==> config.mk <==
export PLATFORM = asap7
export DESIGN_NAME = systolic_drain
export DESIGN_NICKNAME = d
export VERILOG_FILES = /design/src/rtl/systolic_drain.sv
export SDC_FILE = /design/constraint.sdc
export NUM_CORES = 1
export LEC_CHECK = 0
export ABC_AREA = 1
export ABC_CLOCK_PERIOD_IN_PS = 1310
export CORE_ASPECT_RATIO = 0.7
export CORE_MARGIN = 0.5
export CORE_UTILIZATION = 60
export CORNER = WC
export CTS_CLUSTER_SIZE = 12
export DETAILED_ROUTE_END_ITERATION = 12
export DONT_BUFFER_PORTS = 1
export GPL_TIMING_DRIVEN = 0
export MAX_ROUTING_LAYER = M5
export PLACE_DENSITY = 0.78
export SYNTH_ARGS = -nofsm -noshare
export SYNTH_HDL_FRONTEND = slang
export SYNTH_SLANG_ARGS = --single-unit
export TNS_END_PERCENT = 1
==> constraint.sdc <==
# times in ps, capacitances in fF
create_clock -name clk -period 1310 [get_ports clk]
set_input_delay 196.5 -clock clk [delete_from_list [all_inputs] [get_ports clk]]
set_output_delay 196.5 -clock clk [all_outputs]
set_load 5 [all_outputs]
==> src/rtl/systolic_drain.sv <==
// ============================================================================
// systolic_drain : deskews N systolic-array column streams into aligned rows
// with per-column FIFOs, a single registered ready/valid output stage and a
// frame row counter. Optional macro: SYSTOLIC_DRAIN_RELU_EN (ReLU on load).
// Revision: 1.0
// ============================================================================
`default_nettype none

module systolic_drain #(
  parameter int WIDTH    = 16,
  parameter int FRAC_BIT = 10,
  parameter int N        = 4,
  parameter int DEPTH    = 4,
  parameter int ROWS     = 4
) (
  input  logic                 clk,
  input  logic                 rst_n,
  input  logic [N*WIDTH-1:0]   y_in,
  input  logic [N-1:0]         y_valid,
  output logic [N*WIDTH-1:0]   out_data,
  output logic                 out_valid,
  input  logic                 out_ready,
  output logic                 out_last,
  output logic                 overflow
);

  localparam int AW = (DEPTH > 1) ? $clog2(DEPTH) : 1;
  localparam int CW = (ROWS > 1) ? $clog2(ROWS) : 1;
  localparam logic [CW-1:0] LAST_ROW = CW'(ROWS - 1);

  // FRAC_BIT only describes the number format for the consumer.
  if (FRAC_BIT >= WIDTH || DEPTH < N) begin : g_cfg_out_of_range
  end

  logic [N-1:0]       col_empty;
  logic [N-1:0]       col_full;
  logic [N-1:0]       col_drop;
  logic [WIDTH-1:0]   col_head [N];
  logic               pop;
  logic [N*WIDTH-1:0] row_word;

  logic [N*WIDTH-1:0] out_data_q, out_data_d;
  logic               out_valid_q, out_valid_d;
  logic               out_last_q, out_last_d;
  logic               overflow_q, overflow_d;
  logic [CW-1:0]      row_q, row_d;

  // A row leaves only when every column has a word and the output slot frees.
  assign pop = (&(~col_empty)) && (!out_valid_q || out_ready);

  for (genvar k = 0; k < N; k++) begin : g_col
    logic [WIDTH-1:0] mem_q [DEPTH];
    logic [AW:0]      wr_q, wr_d;
    logic [AW:0]      rd_q, rd_d;
    logic             push;

    assign col_empty[k] = (wr_q == rd_q);
    assign col_full[k]  = (wr_q[AW] != rd_q[AW]) && (wr_q[AW-1:0] == rd_q[AW-1:0]);
    assign col_head[k]  = mem_q[rd_q[AW-1:0]];

    always_comb begin
      push        = y_valid[k] && (!col_full[k] || pop);
      col_drop[k] = y_valid[k] && col_full[k] && !pop;
      wr_d        = wr_q + {{AW{1'b0}}, push};
      rd_d        = rd_q + {{AW{1'b0}}, pop};
    end

    always_ff @(posedge clk or negedge rst_n) begin
      if (!rst_n) begin
        wr_q <= '0;
        rd_q <= '0;
      end else begin
        wr_q <= wr_d;
        rd_q <= rd_d;
      end
    end

    // Storage is not reset; the pointers alone define emptiness.
    always_ff @(posedge clk) begin
      if (push) begin
        mem_q[wr_q[AW-1:0]] <= y_in[k*WIDTH +: WIDTH];
      end
    end
  end

  always_comb begin
    logic [WIDTH-1:0] w;
    row_word = '0;
    for (int k = 0; k < N; k++) begin
      w = col_head[k];
`ifdef SYSTOLIC_DRAIN_RELU_EN
      if (w[WIDTH-1]) begin
        w = '0;
      end
`endif
      row_word[k*WIDTH +: WIDTH] = w;
    end
  end

  always_comb begin
    out_data_d  = out_data_q;
    out_valid_d = out_valid_q;
    out_last_d  = out_last_q;
    row_d       = row_q;
    overflow_d  = overflow_q | (|col_drop);
    // row_q indexes the next row to load; every loaded row is eventually transferred.
    if (pop) begin
      out_valid_d = 1'b1;
      out_data_d  = row_word;
      out_last_d  = (row_q == LAST_ROW);
      row_d       = (row_q == LAST_ROW) ? '0 : row_q + CW'(1);
    end else if (out_ready) begin
      out_valid_d = 1'b0;
    end
  end

  always_ff @(posedge clk or negedge rst_n) begin
    if (!rst_n) begin
      out_data_q  <= '0;
      out_valid_q <= 1'b0;
      out_last_q  <= 1'b0;
      overflow_q  <= 1'b0;
      row_q       <= '0;
    end else begin
      out_data_q  <= out_data_d;
      out_valid_q <= out_valid_d;
      out_last_q  <= out_last_d;
      overflow_q  <= overflow_d;
      row_q       <= row_d;
    end
  end

  assign out_data  = out_data_q;
  assign out_valid = out_valid_q;
  assign out_last  = out_last_q;
  assign overflow  = overflow_q;

endmodule

`default_nettype wire
Word-level counts from Yosys, hierarchy flattened:

Memories as Yosys holds them, arrays and structs flattened. A register that Yosys moved wholly into a read port is not among the register bits.
Index checks and enable logic that the tools add are counted.

* $add $sub $neg: 9
* multipliers: 0
* divide/modulo/power cells: 0
* $lt $le $gt $ge: 0
* equal/unequal tests: 13
* shift operators: 0
* muxes and demuxes: 11
* bitwise gates (word level): 2
* reductions and logical operators: 35

Operator list (number)
* adder 3 x 1 -> 3 bit: 8
* logical AND 1 bit: 17
* == test 3 bit: 4
* logical NOT 1 bit: 10
* 2-to-1 mux 1 bit: 10
* == test 2 bit: 4
* logical OR 1 bit: 5
* inequality test 1 bit: 4
* inverter 4 bit: 1
* AND reduction 4 bit: 1
* OR reduction 4 bit: 1
* adder 2 x 1 -> 2 bit, second input constant: 1
* == test 2 bit, second input constant: 1
* 2-to-1 mux 2 bit: 1
* nonzero test 2 bit: 1
* bitwise OR 1 bit: 1

* register bits after elaboration: 29
* bits in latches: 0
* memory bits (writable): 256
* memory bits (read-only): 0
* input port bits: 71
* output and inout bits: 67
* word-level logic and storage cells: 86
* memories kept: 4

Memories
* g_col[0].mem_q: depth 4, width 16, read ports 1, clocked after Yosys merged registers in 1, write ports 1, RTL line 52 `logic [WIDTH-1:0] mem_q [DEPTH];`
* g_col[1].mem_q: depth 4, width 16, read ports 1, clocked after Yosys merged registers in 1, write ports 1, RTL line 52
* g_col[2].mem_q: depth 4, width 16, read ports 1, clocked after Yosys merged registers in 1, write ports 1, RTL line 52
* g_col[3].mem_q: depth 4, width 16, read ports 1, clocked after Yosys merged registers in 1, write ports 1, RTL line 52

Logic depth before layout (Yosys ltp):

Gate-level depths: netlist of run 1.

* word-level depth: 8
* depth in mapped cells: 11
* depth with buffers taken out: 9

Worst setup path before layout of run 1:

No wires, ideal clock.

* kind: input-to-reg
* start point: input port out_ready
* end point: memory g_col[1].mem_q[1][10]
* library setup time: 30.0 ps
* arrival: 485.4 ps
* required time: 1280.0 ps
* setup slack: 794.7 ps
* cell stages on the path: 8
* buffers on the path: 1
* cells stage by stage: NOR2x1 AOI21x1 NAND2x2 OAI21x1 NAND3x1 BUFx2 OAI21x1 OAI21x1

* longest elaborated chain between the ends: 6

Ends and longest elaborated chain
* start, declared: RTL line 22 `input logic out_ready,`
* logical OR 1 bit: RTL line 49 `assign pop = (&(~col_empty)) && (!out_valid_q || out_ready);`
* logical AND 1 bit: RTL line 49
* logical OR 1 bit: RTL line 62 `push = y_valid[k] && (!col_full[k] || pop);`
* logical AND 1 bit: RTL line 62
* 2-to-1 mux 1 bit: RTL line 80 `if (push) begin`
* 2-to-1 mux 1 bit (implied by the code): RTL line 81 `mem_q[wr_q[AW-1:0]] <= y_in[k*WIDTH +: WIDTH];`
* end, declared: RTL line 52

No other way between the ends.

Worst setup path in the final report of run 1:

* start point: register g_col[0].wr_q[1]
* end point: memory g_col[0].mem_q[3][10]

* longest elaborated chain between the ends: 8
* elaborated cells between the ends (all ways): 11
* those cells by class: 2 x eq/ne; 2 x mux; 1 x bitwise; 6 x reduce/logical

Ends and longest elaborated chain
* start, declared: RTL line 53 `logic [AW:0] wr_q, wr_d;`
* start signal, assigned: RTL line 73 `wr_q <= wr_d;`
* == test 3 bit: RTL line 57 `assign col_empty[k] = (wr_q == rd_q);`
* inverter 4 bit: RTL line 49
* AND reduction 4 bit: RTL line 49
* logical AND 1 bit: RTL line 49
* logical OR 1 bit: RTL line 62
* logical AND 1 bit: RTL line 62
* 2-to-1 mux 1 bit: RTL line 80
* 2-to-1 mux 1 bit (implied by the code): RTL line 81
* end, declared: RTL line 52

Several ways; a longest one is shown, not always the timed one.

==> flow_metrics.py, run 1 <==
metrics = {
    "critical_path": {
        "arrival_ps": 664,
        "crit_fanout": 10,
        "end_kind": "register",
        "start_kind": "register",
        "path_class": "register to register",
        "required_ps": 1407,
    },
    "floorplan": {
        "rows": 63,
        "dieWidth_um": 25.4,
        "start_util_pct": 60.4,
        "dieArea_um2": 458,
        "io_pins": 138,
        "core_area_um2": 413,
        "die_y_um": 18.1,
    },
    "cts": {
        "clkTransAtPathRegs_ps": 18,
        "numCtsBuffers": 35,
        "clock_latency_ps": 132,
        "cts_tree": "done",
        "holdBufCountCts": 0,
        "cts.sinks": 349,
        "clockRootBuffer": "BUFx8",
        "postCtsSetupBuffers": 0,
        "htreeDepth": 2,
        "clockBufferDepth": 3,
        "cts.repair.resized": 0,
    },
    "timing": {
        "setup_viol": 0,
        "slew_violations": 0,
        "period_needed_ps": 567,
        "max_freq_ghz": 1.76,
        "rsz0062_at_grt": "no",
        "holdWs_ps": 36.6,
        "finalCritPeriodShare_pct": 43.3,
        "fin_skew_ps": 14.8,
        "final_hold_viol_count": 0,
        "tns_ps": 0,
        "maxSlewHeadroom_pct": 38.6,
        "worstMarginPinSlew_ps": 196,
    },
    "run_status": {
        "status": "complete, no violations",
    },
    "place": {
        "hpwl_mm": 3.65,
        "placed_area_um2": 257,
        "placed_cells": 2122,
        "gp_congestion": 0.612,
        "portBuffers": 0,
    },
    "cells_and_area": {
        "multiInputGateArea_um2": 118,
        "seqCellArea_um2": 110,
        "final_cell_mix": "360 x NAND2x1, 263 x INVx1, 260 x OAI21x1, 256 x DFFHQNx1, 160 x AO21x1",
        "stdcell_area_um2": 270,
        "drive_gt1_share_pct": 13.1,
        "final_cells": 2182,
        "nets": 2104,
        "syn_to_final_growth_pct": 8.21,
        "fillers": 2171,
        "n_antenna_cell": 0,
        "layout_commonest_cell": "NAND2x1",
    },
    "detailed_routing": {
        "vias": 16655,
        "routedWlPerCell_um": 2.37,
        "drc": 0,
        "drtAntennaViolNets": 0,
        "firstDrtPassIters": 3,
        "routed_wl_mm": 5.17,
        "first_iter_violations": 354,
        "via_per_inst": 7.63,
    },
    "synth": {
        "synth-compound-area-share_pct": 23.9,
        "synth_area_per_cell_um2": 0.131,
        "ys_warn_count": 1,
        "synth_comb_area_leader": "compound AO/OA/AOI/OAI gates",
        "postSynthCellCount": 1904,
        "post_synth_fa_ha_maj_area_fraction_pct": 0,
        "ys_ff_latch": 349,
        "synthesis.area_um2": 249,
        "synth_cell_types": 31,
        "ys.flop_type": "DFFHQNx1",
        "synth.yosys.seq_area_share_pct": 44.1,
        "synth_xor_area_share_pct": 2.44,
        "synthArstFlopShare_pct": 26.6,
        "synth-simple-area-share_pct": 20.8,
    },
    "power": {
        "power_per_cell_area_nw_per_um2": 6180,
        "fin_total_pwr_mw": 1.67,
        "p_leak_nw": 2650,
        "vdd_ir_drop_max_mv": 2.73,
    },
    "grt": {
        "overflow": 0,
        "grt_usage_pct": 17.7,
        "grt_pass1_vias": 15219,
        "grt_pass1_wl_mm": 7.97,
        "grt_max_degree": 94,
    },
    "job": {
        "cap_violations": 0,
    },
    "hold_path": {
        "min_path_type": "input pin to async pin",
    },
}
path summary, 6_finish.rpt:
path	startpoint	endpoint	slack [ps]	depth (start not counted)
worst min register to register	g_col[0].mem_q[3][1]$_DFFE_PP_	g_col[0].mem_q[3][1]$_DFFE_PP_	79	1
min in group clk	y_in[48]	g_col[3].mem_q[3][0]$_DFFE_PP_	74	2
worst max-delay path	g_col[0].wr_q[1]$_DFF_PN0_	g_col[0].mem_q[3][10]$_DFFE_PP_	743	11
worst max register to register	g_col[0].wr_q[1]$_DFF_PN0_	g_col[0].mem_q[3][10]$_DFFE_PP_	743	11
worst min-delay path	rst_n	out_data[39]$_DFFE_PN0P_	37	0
max in group asynchronous	rst_n	out_data[53]$_DFFE_PN0P_	1196	0
state kept, by name (all words and copies together), names as in the netlist:
register     cells
out_data        64
g_col.mem_q    256
out_valid        1
row_q            2
overflow         1
g_col.rd_q      12
g_col.wr_q      12
out_last         1
routing by layer:
layer	up-vias	wire [µm]	GRT usage (%)
M2	9194	2060	34.9
M6	0	0	-
M5	0	171	2.85
M1	6292	-	-
M7	-	0	-
M3	1018	2360	25.9
M4	151	577	3.40
worst max-delay path, stage by stage (launching register included):
cell and delay, ps:
DFFASRHQNx1 91, BUFx6f 40, XOR2x2 53, NOR2x1 26, AOI21x1 30, NAND2x2 30, OAI21x1 42, NAND2x2 40
NOR2x1 69, BUFx4f 69, NAND2x1 25, OAI21x1 14
cells in the mapped netlist (all sizes together), types with 26 or more instances:
| cell | instances | area (µm²) |
|---|---|---|
| BUF | 126 | 10.2 |
| OR3 | 96 | 8.40 |
| DFFASRHQN | 93 | 35.3 |
| XOR2 | 26 | 4.17 |
| DFFHQN | 256 | 74.6 |
| OAI21 | 260 | 30.3 |
| AOI21 | 50 | 5.83 |
| INV | 265 | 11.6 |
| NOR2 | 88 | 7.99 |
| NAND2 | 369 | 32.8 |
| AO32 | 64 | 7.46 |
| AO21 | 160 | 14.0 |
cell type report:
type                            instances  area share, %
Clock buffer                           56           4.46
Inverter                              265           4.30
Buffer                                126           3.79
Sequential cell                       349           40.7
Tie cell                               93           1.51
Clock inverter                          4          0.281
Multi-Input combinational cell       1163           43.6
Tap cell                              126           1.36
cell families after synthesis:
family                 Yosys count
AO/OA/AOI/OAI                  553
XOR/XNOR                        38
buffers and inverters          391
flip-flops                     349
other                            1
AND/OR/NAND/NOR                572
where the power goes:
part	internal (mW)	total (mW)	leakage (nW)	switching, mW
registers	0.482	0.570	989	0.0862
logic	0.339	0.852	1410	0.512
clock network	0.147	0.246	260	0.0994
per-stage QoR:
step / utilization [%] / setup WS, ps
5_1_grt: 65.3 / 718
2_1_floorplan: - / 795
3_5_place_dp: 62.2 / 730
3_3_place_gp: 62.2 / 735
6_report: 65.3 / 743
4_1_cts: 65.3 / 746
(Power assumes the default switching activity.)
==> run 2: changes to the inputs <==
--- a/config.mk
+++ b/config.mk
@@ -6,10 +6,10 @@
 export NUM_CORES = 1
 export LEC_CHECK = 0
 export ABC_AREA = 1
-export ABC_CLOCK_PERIOD_IN_PS = 1310
+export ABC_CLOCK_PERIOD_IN_PS = 470
 export CORE_ASPECT_RATIO = 0.7
 export CORE_MARGIN = 0.5
-export CORE_UTILIZATION = 60
+export CORE_UTILIZATION = 57
 export CORNER = WC
 export CTS_CLUSTER_SIZE = 12
 export DETAILED_ROUTE_END_ITERATION = 12
==> constraint.sdc (replaced) <==
# times in ps, capacitances in fF
create_clock -name clk -period 470 [get_ports clk]
set_input_delay 70.5 -clock clk [delete_from_list [all_inputs] [get_ports clk]]
set_output_delay 70.5 -clock clk [all_outputs]
set_load 5 [all_outputs]
==> run 2 against run 1 <==
- the run now ends with negative setup slack unresolved
- critical path depth did not move
- non-clock buffer count grew 197
- critical path type unchanged
- largest cell class unchanged
- clock power grew to 2.8 times the previous value
- largest power group unchanged
- die area is 5.0% higher
- clock skew down 2.5 ps
==> flow_metrics.py, run 2 (synthesized netlist as in run 1, its figures left out) <==
metrics = {
    "floorplan": {
        "die_y_um": 18.5,
        "dieArea_um2": 481,
        "start_util_pct": 57.9,
        "core_area_um2": 431,
        "rows": 64,
        "dieWidth_um": 26.0,
        "io_pins": 138,
    },
    "cts": {
        "htreeDepth": 2,
        "cts_tree": "done",
        "clockRootBuffer": "BUFx8",
        "clock_latency_ps": 129,
        "cts.sinks": 349,
        "clockBufferDepth": 3,
        "numCtsBuffers": 35,
        "clkTransAtPathRegs_ps": 17,
    },
    "detailed_routing": {
        "routed_wl_mm": 5.71,
        "firstDrtPassIters": 4,
        "vias": 17990,
        "routedWlPerCell_um": 2.40,
        "first_iter_violations": 358,
        "via_per_inst": 7.55,
        "drtAntennaViolNets": 0,
        "drc": 0,
    },
    "power": {
        "clock_power_share_pct": 14.3,
        "seqPwrFrac_pct": 32.7,
        "fin_total_pwr_mw": 4.86,
        "p_leak_nw": 2990,
        "vdd_ir_drop_max_mv": 6.45,
        "switching_share_pct": 41.9,
        "combPwrFrac_pct": 53.0,
        "power_per_cell_area_nw_per_um2": 16800,
        "power.internal_mw": 2.82,
        "power_switching_mw": 2.03,
    },
    "critical_path": {
        "start_kind": "register",
        "arrival_ps": 610,
        "end_kind": "register",
        "required_ps": 560,
        "crit_fanout": 6,
        "r2r_setup_slack_ps": -50,
        "path_class": "register to register",
    },
    "cells_and_area": {
        "final_cells": 2382,
        "stdcell_area_um2": 289,
        "nets": 2302,
        "drive_gt1_share_pct": 21.4,
        "seqCellArea_um2": 110,
        "final_cell_mix": "356 x NAND2x1, 267 x BUFx2, 262 x INVx1, 260 x OAI21x1, 256 x DFFHQNx1",
        "postLayoutCoreUtil_pct": 67.1,
        "multiInputGateArea_um2": 119,
        "syn_to_final_growth_pct": 16.0,
        "n_antenna_cell": 0,
        "fillers": 2185,
        "largest_register_ffs": 256,
        "layout_commonest_cell": "NAND2x1",
    },
    "place": {
        "placed_area_um2": 258,
        "gp_congestion": 0.619,
        "portBuffers": 0,
        "hpwl_mm": 3.81,
        "placed_cells": 2124,
    },
    "grt": {
        "grt_busiest_layer": "M2",
        "grtUsagem3_pct": 28.2,
        "grt_pass1_wl_mm": 8.69,
        "grtUsagem4_pct": 3.54,
        "overflow": 0,
        "grt_max_degree": 85,
        "grt_pass1_vias": 16567,
        "grt_usage_pct": 18.5,
        "globalRoutem2Util_pct": 35.6,
    },
    "timing": {
        "finalCritPeriodShare_pct": 111,
        "fin_skew_ps": 12.3,
        "period_needed_ps": 520,
        "slew_violations": 0,
        "rsz0062_at_grt": "yes",
        "max_freq_ghz": 1.92,
        "setup_viol": 315,
        "final_hold_viol_count": 0,
        "maxSlewHeadroom_pct": 14.2,
        "fin_ws_ps": -50.4,
        "worstMarginPinSlew_ps": 275,
    },
    "run_status": {
        "violations": "negative setup slack",
        "status": "complete, but fails checks",
    },
    "hold_path": {
        "min_path_type": "input pin to register",
    },
    "job": {
        "cap_violations": 0,
    },
}
-- run 2: cell types whose count changed in the layout (fill, tap and decap cells not counted), sizes merged --
cell / before / now
BUF: 182 / 380
CKINVDC: 1 / 2
NAND2: 369 / 370
INV: 268 / 266
-- run 2: area by class of cell --
| cell class | count | area share, % |
|---|---|---|
| inverter | 265 | 4.03 |
| tie | 93 | 1.41 |
| sequential | 349 | 38.0 |
| tap | 128 | 1.29 |
| multi-input combinational | 1164 | 41.1 |
| buffer | 119 | 4.08 |
| clock buffer | 57 | 4.27 |
| timing repair buffer | 204 | 5.54 |
| clock inverter | 3 | 0.292 |
-- run 2: critical path: stages (launching register included) --
cell         delay, ps
DFFASRHQNx1         90
BUFx6f              36
XOR2x2              45
NOR2x2              22
NAND2x2             17
NAND2x2             32
OAI21x1             38
NAND2x2             48
NOR2x2              40
BUFx2               39
BUFx2               28
XNOR2x2             42
-- run 2: metrics by stage --
| stage | hold WS [ps] | TNS (ps) | worst slack, ps |
|---|---|---|---|
| floorplan | 42.3 | -3046 | -17.5 |
| global placement | 44.4 | -16772 | -66.5 |
| detailed placement | 46.1 | -18194 | -72.2 |
| CTS | 0.497 | -10357 | -49.6 |
| global route | 0.268 | -14292 | -66.4 |
| finish | 3.99 | -7966 | -50.4 |
-- run 2: worst paths after layout --
path	from	to	cells past startpoint
max reg2reg	g_col[3].wr_q[0]$_DFF_PN0_	g_col[1].wr_q[2]$_DFF_PN0_	11
max	g_col[3].wr_q[0]$_DFF_PN0_	g_col[1].wr_q[2]$_DFF_PN0_	11
max in group asynchronous	rst_n	out_data[54]$_DFFE_PN0P_	4
min in group asynchronous	rst_n	out_data[45]$_DFFE_PN0P_	3
min	y_in[27]	g_col[1].mem_q[3][11]$_DFFE_PP_	4
min reg2reg	g_col[1].mem_q[3][2]$_DFFE_PP_	g_col[1].mem_q[3][2]$_DFFE_PP_	1
-- run 2: what timing repair did --
action,CTS,global route
pin swaps,24,40
endpoints found under the setup margin,349,349
setup buffers,26,26
endpoints found under the hold margin,355,1
gates cloned,5,3
hold buffers,144,1
-- run 2: power by group through the flow --
| stage | clock [mW] | combinational [mW] | sequential [mW] |
|---|---|---|---|
| 2_1_floorplan | 0 | 2.07 | 1.57 |
| 3_3_place_gp | 0 | 2.36 | 1.60 |
| 3_5_place_dp | 0 | 2.40 | 1.60 |
| 4_1_cts | 0.699 | 2.53 | 1.58 |
| 5_1_grt | 0.722 | 2.69 | 1.61 |
| 6_report | 0.696 | 2.57 | 1.59 |
-- run 2: routing by layer --
metal  vias to the layer above  routed length [µm]  part of all wire (%)
M7                           -                   0                     0
M6                           0                   0                     0
M5                           0                 142                   2.5
M4                         162                 663                    12
M3                        1204                2720                    48
M2                        9938                2190                    38
M1                        6686                   -                     -
==> run 3: changes to the inputs <==
--- a/config.mk
+++ b/config.mk
@@ -15,7 +15,6 @@
 export DETAILED_ROUTE_END_ITERATION = 12
 export DONT_BUFFER_PORTS = 1
 export GPL_TIMING_DRIVEN = 0
-export MAX_ROUTING_LAYER = M5
 export PLACE_DENSITY = 0.78
 export SYNTH_ARGS = -nofsm -noshare
 export SYNTH_HDL_FRONTEND = slang
==> run 3 against run 2 <==
- the run still ends with negative setup slack unresolved
- core utilization about the same
- die area is the same
- combinational power barely moved
- first-iteration DRC count shrank 10%
- via count is 0.41% higher
- largest cell class unchanged
==> flow_metrics.py, run 3 (synthesized netlist as in run 1, its figures left out) <==
metrics = {
    "cells_and_area": {
        "largest_register_ffs": 256,
        "layout_commonest_cell": "NAND2x1",
        "n_antenna_cell": 0,
        "stdcell_area_um2": 289,
        "nets": 2300,
        "syn_to_final_growth_pct": 15.9,
        "final_cells": 2380,
        "final_cell_mix": "356 x NAND2x1, 265 x BUFx2, 262 x INVx1, 260 x OAI21x1, 256 x DFFHQNx1",
        "drive_gt1_share_pct": 21.3,
    },
    "timing": {
        "max_freq_ghz": 1.93,
        "maxSlewHeadroom_pct": 0.500,
        "setup_viol": 311,
        "period_needed_ps": 518,
        "final_hold_viol_count": 0,
        "fin_ws_ps": -48.2,
        "worstMarginPinSlew_ps": 318,
        "rsz0062_at_grt": "yes",
        "holdWs_ps": 3.92,
        "slew_violations": 0,
        "fin_skew_ps": 12.3,
        "finalCritPeriodShare_pct": 110,
    },
    "critical_path": {
        "crit_fanout": 6,
        "required_ps": 568,
        "path_delay_family": "simple AND/OR/NAND/NOR gates",
        "path_class": "register to register",
        "arrival_ps": 617,
        "critPathSlowestCell": "DFFASRHQNx1",
        "cp_num_cells": 12,
        "cp_num_buf_inv": 4,
        "end_kind": "register",
        "cpPeakStageDelay_ps": 90,
        "start_kind": "register",
        "rr_worst_depth": 12,
        "path_cells": "BUFx6f > XOR2x2 > NOR2x2 > NAND2x2 > NAND2x2 > OAI21x1 > NAND2x2 > NOR2x2 > BUFx6f > BUFx6f > BUFx2 > OAI21x1",
    },
    "run_status": {
        "status": "complete, but fails checks",
        "violations": "negative setup slack",
    },
    "grt": {
        "grt_pass1_wl_mm": 8.69,
        "grt_usage_pct": 14.2,
        "overflow": 0,
        "grt_max_degree": 85,
        "grt_pass1_vias": 16574,
    },
    "cts": {
        "numCtsBuffers": 35,
        "cts_tree": "done",
        "clockBufferDepth": 3,
        "clockRootBuffer": "BUFx8",
        "clock_latency_ps": 129,
        "htreeDepth": 2,
        "cts.sinks": 349,
        "clkTransAtPathRegs_ps": 18,
    },
    "detailed_routing": {
        "first_iter_violations": 321,
        "routed_wl_mm": 5.72,
        "drc": 0,
        "vias": 18063,
        "firstDrtPassIters": 4,
        "via_per_inst": 7.59,
        "drtAntennaViolNets": 0,
        "routedWlPerCell_um": 2.40,
    },
    "job": {
        "cap_violations": 0,
    },
    "floorplan": {
        "start_util_pct": 57.9,
        "dieWidth_um": 26.0,
        "dieArea_um2": 481,
        "io_pins": 138,
        "die_y_um": 18.5,
        "core_area_um2": 431,
        "rows": 64,
    },
    "place": {
        "placed_cells": 2124,
        "gp_congestion": 0.567,
        "hpwl_mm": 3.81,
        "post-place-ws_ps": -72.1,
        "placed_area_um2": 258,
        "portBuffers": 0,
    },
    "power": {
        "p_leak_nw": 2990,
        "power_per_cell_area_nw_per_um2": 16800,
        "fin_total_pwr_mw": 4.86,
        "power.internal_mw": 2.82,
        "power_switching_mw": 2.03,
        "clock_power_share_pct": 14.4,
        "seqPwrFrac_pct": 32.7,
        "switching_share_pct": 41.9,
        "combPwrFrac_pct": 52.9,
        "vdd_ir_drop_max_mv": 6.44,
    },
    "hold_path": {
        "min_path_type": "input pin to register",
        "hold_depth": 4,
    },
}
==> run 3: cell types whose count changed in the layout (fill, tap and decap cells not counted), sizes merged <==
cell	delta
BUF	-2
==> run 3: final cells by class <==
| class | instances | area, µm² |
|---|---|---|
| Fill cell | 2185 | 142 |
| Multi-Input combinational cell | 1164 | 119 |
| Sequential cell | 349 | 110 |
| Timing Repair Buffer | 202 | 15.9 |
| Clock buffer | 57 | 12.3 |
| Buffer | 119 | 11.8 |
| Inverter | 265 | 11.6 |
| Tie cell | 93 | 4.07 |
| Tap cell | 128 | 3.73 |
| Clock inverter | 3 | 0.846 |
==> run 3: path summary, 6_finish.rpt <==
check                                                     from                               to  slack (ps)
worst max-delay path                g_col[3].wr_q[0]$_DFF_PN0_   g_col[1].mem_q[3][0]$_DFFE_PP_         -48
worst min-delay path                                  y_in[11]  g_col[0].mem_q[3][11]$_DFFE_PP_           4
worst max register to register      g_col[3].wr_q[0]$_DFF_PN0_   g_col[1].mem_q[3][0]$_DFFE_PP_         -48
worst min register to register  g_col[1].mem_q[3][2]$_DFFE_PP_   g_col[1].mem_q[3][2]$_DFFE_PP_          79
max in group asynchronous                                rst_n         out_data[53]$_DFFE_PN0P_         345
min in group asynchronous                                rst_n         out_data[46]$_DFFE_PN0P_           9
==> run 3: power groups by stage <==
stage / clock (mW) / sequential (mW) / combinational, mW
after global placement: 0 / 1.60 / 2.36
after CTS: 0.699 / 1.58 / 2.53
after floorplan: 0 / 1.57 / 2.07
after detailed placement: 0 / 1.60 / 2.40
after global routing: 0.722 / 1.61 / 2.68
final: 0.698 / 1.59 / 2.57
==> run 3: per-stage QoR <==
stage / TNS (ps) / utilization (%)
after floorplan: -3046 / -
after global placement: -16740 / 59.8
after detailed placement: -18161 / 59.8
after CTS: -10306 / 66.5
after global routing: -14369 / 67.1
final: -7958 / 67.1
==> run 3: worst register-to-register path, stage by stage, from the launching register on <==
cell and delay (ps):
DFFASRHQNx1 90, BUFx6f 36, XOR2x2 46, NOR2x2 23, NAND2x2 17, NAND2x2 32, OAI21x1 38, NAND2x2 48
NOR2x2 41, BUFx6f 38, BUFx6f 29, BUFx2 32, OAI21x1 17
==> run 3: timing repair <==
action | CTS | global route
endpoints found under the setup margin | 349 | 349
hold buffers | 143 | 2
cloned | 5 | 3
pin swaps | 24 | 49
hold endpoints to repair | 355 | 2
setup buffers | 26 | 24
==> run 3: per-layer routing <==
metal  wire length (µm)  track usage (%)  vias up
M1                    -                -     6682
M2                 2180             35.4     9951
M3                 2710             28.1     1275
M4                  692             3.80      155
M5                  140             2.32        0
M6                    0                0        0
M7                    0                0        -
